$ cat config.mk
export PLATFORM = ihp-sg13g2
export DESIGN_NAME = reg_file_param
export DESIGN_NICKNAME = d
export VERILOG_FILES = /design/src/rtl/rf_pkg.sv /design/src/rtl/rf_clear_seq.sv /design/src/rtl/reg_file_param.sv
export SDC_FILE = /design/constraint.sdc
export NUM_CORES = 2
export LEC_CHECK = 0
export BUFFER_PORTS_ARGS = -buffer_cell sg13g2_buf_1
export CAP_MARGIN = 15
export CORE_MARGIN = 30
export CORE_UTILIZATION = 40
export DETAILED_ROUTE_END_ITERATION = 7
export GPL_TIMING_DRIVEN = 0
export RECOVER_POWER = 50
export SLEW_MARGIN = 20
export SYNTH_ARGS = -nofsm -noshare
export SYNTH_HDL_FRONTEND = slang
export SYNTH_SLANG_ARGS = --single-unit
$ cat constraint.sdc
create_clock -name clk -period 56 [get_ports clk]
set_input_delay 11.2 -clock clk [delete_from_list [all_inputs] [get_ports clk]]
set_output_delay 11.2 -clock clk [all_outputs]
set_load 0.02 [all_outputs]
$ cat src/rtl/rf_pkg.sv
// Shared types and default sizing for the parameterised register file.
package rf_pkg;

    typedef enum logic {
        IDLE  = 1'b0,
        CLEAR = 1'b1
    } clr_state_e;

    localparam int unsigned XLEN_DEF = 32;
    localparam int unsigned NREG_DEF = 32;
    localparam int unsigned NRD_DEF  = 2;

endpackage

$ cat src/rtl/rf_clear_seq.sv
// Bulk-clear sequencer: walks every register index once, one per cycle.
module rf_clear_seq
    import rf_pkg::*;
#(
    parameter  int unsigned NREG = NREG_DEF,
    localparam int unsigned AW   = $clog2(NREG)
) (
    input  logic          clk,
    input  logic          rst,
    input  logic          clr_req,
    output logic          busy,
    output logic          clr_we,
    output logic [AW-1:0] clr_addr
);

    clr_state_e    state_q, state_d;
    logic [AW-1:0] cnt_q, cnt_d;

    always_comb begin
        state_d = state_q;
        cnt_d   = cnt_q;
        unique case (state_q)
            IDLE: begin
                if (clr_req) begin
                    state_d = CLEAR;
                    cnt_d   = '0;
                end
            end
            CLEAR: begin
                // clr_req is deliberately not looked at here: no restart mid-sequence
                cnt_d = cnt_q + 1'b1;
                if (cnt_q == AW'(NREG - 1)) begin
                    state_d = IDLE;
                end
            end
            default: state_d = IDLE;
        endcase
    end

    always_ff @(posedge clk or posedge rst) begin
        if (rst) begin
            state_q <= IDLE;
            cnt_q   <= '0;
        end else begin
            state_q <= state_d;
            cnt_q   <= cnt_d;
        end
    end

    assign busy     = (state_q == CLEAR);
    assign clr_we   = busy;
    assign clr_addr = cnt_q;

endmodule

$ cat src/rtl/reg_file_param.sv
// Multi-port register file with byte-enable writes, write-to-read bypass,
// a per-register pending scoreboard and a sequenced bulk clear.
module reg_file_param
    import rf_pkg::*;
#(
    parameter  int unsigned XLEN    = XLEN_DEF,
    parameter  int unsigned NREG    = NREG_DEF,
    parameter  int unsigned NRD     = NRD_DEF,
    parameter  bit          ZERO_R0 = 1'b1,
    parameter  bit          BYPASS  = 1'b1,
    localparam int unsigned AW      = $clog2(NREG),
    localparam int unsigned NB      = XLEN / 8
) (
    input  logic              clk,
    input  logic              rst,
    input  logic [NRD*AW-1:0] rs,
    output logic [NRD*XLEN-1:0] rdata,
    output logic [NRD-1:0]    pending,
    input  logic              we,
    input  logic [AW-1:0]     waddr,
    input  logic [XLEN-1:0]   wdata,
    input  logic [NB-1:0]     wbe,
    input  logic              sb_set,
    input  logic [AW-1:0]     sb_addr,
    input  logic              clr_req,
    output logic              clr_busy
);

    logic            busy, clr_we;
    logic [AW-1:0]   clr_addr;
    logic            wr_acc, wr_r0, clr_start;
    logic [XLEN-1:0] wr_merged;
    logic [XLEN-1:0] regs_q [NREG];
    logic [XLEN-1:0] regs_d [NREG];
    logic [NREG-1:0] sb_q, sb_d;

    rf_clear_seq #(.NREG(NREG)) u_clear_seq (
        .clk      (clk),
        .rst      (rst),
        .clr_req  (clr_req),
        .busy     (busy),
        .clr_we   (clr_we),
        .clr_addr (clr_addr)
    );

    assign clr_busy  = busy;
    assign wr_acc    = we && !busy;
    assign wr_r0     = ZERO_R0 && (waddr == '0);
    assign clr_start = clr_req && !busy;

    always_comb begin
        wr_merged = regs_q[waddr];
        for (int unsigned b = 0; b < NB; b++) begin
            if (wbe[b]) begin
                wr_merged[b*8 +: 8] = wdata[b*8 +: 8];
            end
        end
    end

    always_comb begin
        regs_d = regs_q;
        if (clr_we) begin
            regs_d[clr_addr] = '0;
        end else if (wr_acc && !wr_r0) begin
            regs_d[waddr] = wr_merged;
        end
    end

    // Set is applied after clear so a same-address set wins; clear entry overrides both.
    always_comb begin
        sb_d = sb_q;
        if (clr_start) begin
            sb_d = '0;
        end else if (!busy) begin
            if (wr_acc) sb_d[waddr]   = 1'b0;
            if (sb_set) sb_d[sb_addr] = 1'b1;
        end
        if (ZERO_R0) sb_d[0] = 1'b0;
    end

    always_ff @(posedge clk or posedge rst) begin
        if (rst) begin
            for (int unsigned i = 0; i < NREG; i++) begin
                regs_q[i] <= '0;
            end
            sb_q <= '0;
        end else begin
            regs_q <= regs_d;
            sb_q   <= sb_d;
        end
    end

    for (genvar i = 0; i < NRD; i++) begin : g_rd
        logic [AW-1:0] addr;
        logic          is_r0, hit;
        assign addr  = rs[i*AW +: AW];
        assign is_r0 = ZERO_R0 && (addr == '0);
        assign hit   = BYPASS && wr_acc && (addr == waddr);
        assign rdata[i*XLEN +: XLEN] = is_r0 ? '0 : (hit ? wr_merged : regs_q[addr]);
        assign pending[i] = sb_q[addr];
    end

endmodule

==> impl_results.md <==
- Unrepaired setup endpoints after global routing: no
- Cells traversed along the worst timing path: buf_1, dlygate4sd3_1, buf_1, buf_8, buf_1, buf_8, buf_1, xor2_1, nor4_1, and3_1, buf_2, buf_8, buf_1, buf_8, buf_1, nor3_1, a221oi_1, buf_1
- Quantity of gates resized following cts: 0
- Hpwl dp: roughly 600 mm
- Library cell contributing the largest single delay on the critical path: buf_1
- Syn nets: between 8000 and 9000
- CP max FO: 8
- Final cycle utilization of the critical path: 49.8%
- Required arrival time at the worst endpoint: 44800 ps
- Chip width: between 600 and 700 um
- Global-route wire length before repair: 935 mm
- Overall overflow remaining after global route: 0
- DR DRC count: 0
- Setup TNS Final: 0 ps
- Number of primary I/O pins: 128
- VDD IR-drop max: 0.00119 V
- Worst path max stage delay: 630 ps
- Flop and latch count out of synthesis: 1061
- Final count of hold timing violations: 0
- Count of pins over their slew limit: 0
- Total net switching power: 631 uW
- Cell total after placement: 8887
- Multiplexer share of the synthesized area: 22.7%
- Worst path bufs/invs: 13
- Clock Path Buffers: 4
- Worst max-slew margin expressed relative to the limit: 49.4%
- Combinational family with the most area after synthesis: multiplexers
- Final setup violating endpoints: 0
- Aggregate routed wire length: 760 mm
- Cell internal pwr: 1800 uW
- Sw Share: around 26%
- Initial core utilization: 40.2%
- Number of CTS-inserted buffers: 182
- Number of antenna-violating nets in the routed design: 0
- Pre-CTS worst setup slack: 28780 ps
- Clock sink count: 1061
- Commonest register cell after synthesis: dfrbpq_1
- Distinct cells, synth: 39
- Xor-xnor portion of the synthesized cell area: 0.147%
- Routability congestion estimate: 0.797
- Cell occurring most often along the worst timing path: buf_1
- CP arrival: 16690 ps
- GRT Total Usage: 22.4%
- Area taken by multi-input logic gates: 0.0658 mm2
- Power share of the combinational group: 22.6%
- Pins over their fanout limit: 5
- Largest net degree at the start of global routing: 17
- Count of fill cells added during filler insertion: 20100
- Number of iterations in the first detailed-routing pass: 7
- Number of nets in the layout: 9132
- Kind of launch point of the worst setup path: primary input
- Min-Delay Path Class: reg -> reg
- DRC violation total after the first TritonRoute iteration: 18200
- Clock tree root driver cell: buf_16
- Clk pin slew, worst setup/hold paths: about 30 ps
- Summed instance area of the synthesized netlist: roughly 0.14 mm2
- Count of placed standard cells in the final layout, fillers left out: about 9000
- Area fraction in compound gates after synthesis: 11.0%
- Mean instance size in the synthesized netlist: 17.4 um2
- Proportion of layout cells with a drive suffix above 1: between 10% and 20%
- Pwr Density: 15.9 mW/mm2
- Layout overhead on the synthesized area: 11.1%
- Vias per cell: about 9.6
- Via count of the first global-routing pass: 73500
- Floorplan core area: 0.344 mm2
- Fin crit period: 27890 ps
- Kind of capture point of the worst setup path: output port
- Tap cell instance count: 0
- Run status: finished, violations left
- Seq/Total Area, Yosys: 37.6%
- Worst path setup slack after routing: 28110 ps
- Static leakage power: 12.9 uW
- Transition time at the pin with the least slew margin: around 1300 ps
- Fraction of power consumed by the clock network: about a third
- Largest delay share family, worst path: buffers and inverters
- Count of hold buffers inserted by post-cts repair: 0
- Initial antenna violation count: 18
- Level count of the clock H-tree: 5
- Maximum capacitance violations: 0
- Violated checks: fanout limit
- Post-CTS Setup Inserts: 0
- TritonCTS clock tree: built
- Crit Path Class: in -> out
- Register area: between 0.05 and 0.06 mm2
- Die outline area: 0.420 mm2
- Vertical extent of the die: 648 um
- Wire length per cell after detailed routing: 83.5 um
- Yosys warning total: 1
- Placement row count: about 160
- Clock Skew: 26.9 ps
- Simple-gate portion of the synthesized area: 13.7%
- Later-pin clock latency in the skew report: ~460 ps
- Cell count after synthesis: between 7000 and 8000
- Sequential group share of total power: 45.9%
- Vias after detailed routing: 87500
- Total of buffers placed on input and output ports: 102
- Max frequency: 35.9 MHz
through the flow:
| stage | power [uW] | hold slack (ps) | area, um2 | utilization, % |
|---|---|---|---|---|
| after CTS | 2370 | 305 | 154000 | 44.6 |
| after detailed placement | 1640 | 298 | 145000 | 42.1 |
| after global placement | 1670 | 286 | 139000 | 40.4 |
| after floorplan | 1480 | 274 | 138000 | - |
| final | 2440 | 307 | 154000 | 44.6 |
| after global routing | 2430 | 329 | 154000 | 44.6 |
flip-flops by register name (all words and copies together) (netlist names):
signal,cells
u_clear_seq.clr_addr,5
sb_q,31
regs_q,1024
u_clear_seq.busy,1
power groups by stage:
stage          Clock (uW)  Combinational [uW]  Sequential, uW
2_1_floorplan           0                 292            1190
3_3_place_gp            0                 460            1210
3_5_place_dp            0                 510            1130
4_1_cts               737                 512            1120
5_1_grt               766                 538            1120
6_report              766                 552            1120
cell usage after synthesis (4+ instances only):
master	count	area, um2
nor2_2	10	109
and2_1	125	1130
or4_1	5	72.6
dfrbpq_1	1061	52000
nand2b_1	110	998
nor3_1	43	390
nand2_2	7	76.2
or3_1	13	165
inv_1	140	762
or2_1	47	426
and3_1	24	305
a22oi_1	235	2550
a221oi_1	65	943
a21o_1	83	1050
nor4_1	61	664
o21ai_1	1036	9400
and4_1	31	450
buf_4	209	3030
a21oi_1	141	1280
nand4_1	69	751
buf_16	15	680
buf_8	162	3820
buf_2	339	3080
xor2_1	4	58.1
nand2_1	1012	7340
xnor2_1	10	145
mux4_1	714	27200
nor2_1	229	1660
mux2_1	233	4230
nand3b_1	24	305
nand3_1	361	3270
buf_1	1246	9040
nor2b_1	73	662
metal layers:
layer	wire, um	share of wire (%)	track usage (%)
Metal5	79800	11	5.28
Metal4	179000	24	14.6
Metal3	279000	37	33.0
Metal2	221000	29	38.1
logic make-up after synthesis:
| group | count (synthesis) |
|---|---|
| muxes | 947 |
| and+or+nand+nor | 2253 |
| DFF | 1061 |
| buffers and inverters | 2112 |
| xor gates and xnor gates | 14 |
| AOI/OAI and AO/OA | 1562 |
worst reg2reg max path, stage by stage, from the launching register on:
cell and delay, ps:
dfrbpq_1 160, buf_1 120, buf_2 110, buf_1 150, nand4_1 80, buf_1 390
and2_1 210, buf_4 160, buf_1 670, buf_2 380, buf_1 620, nand2_1 200
o21ai_1 70
layout make-up:
type,count,area share (%)
clock buffer,188,5.54
sequential,1061,33.8
inverter,141,0.503
antenna,22,0.0780
buffer,1971,12.7
multi-input combinational,4776,42.9
timing repair buffer,938,4.43
path summary, 6_finish.rpt:
check,slack (ps),cells after the start,from,end
hold / removal,310,2,sb_q[27],sb_q[27]
min in group asynchronous,11860,5,rst,regs_q[676]
hold reg to reg,310,2,sb_q[27],sb_q[27]
setup reg to reg,52530,12,u_clear_seq.clr_addr[2],regs_q[832]
max in group asynchronous,42370,10,rst,regs_q[510]
setup / recovery,28110,18,waddr[2],rdata[47]
cells in the final DEF (no fill, tap or decap), types with 47 or more instances in the layout:
master,instances
mux2_1,233
nor4_1,61
dfrbpq_1,1061
nand2b_1,110
buf_1,2196
o21ai_1,1036
a21oi_1,141
nand3_1,361
a21o_1,83
nand2_1,1012
buf_16,202
nand4_1,69
a221oi_1,65
inv_1,140
or2_1,47
mux4_1,714
nor2b_1,73
nor2_1,229
buf_8,160
buf_2,333
buf_4,205
a22oi_1,235
and2_1,125
No activity file was read; power rests on OpenSTA's default activity.
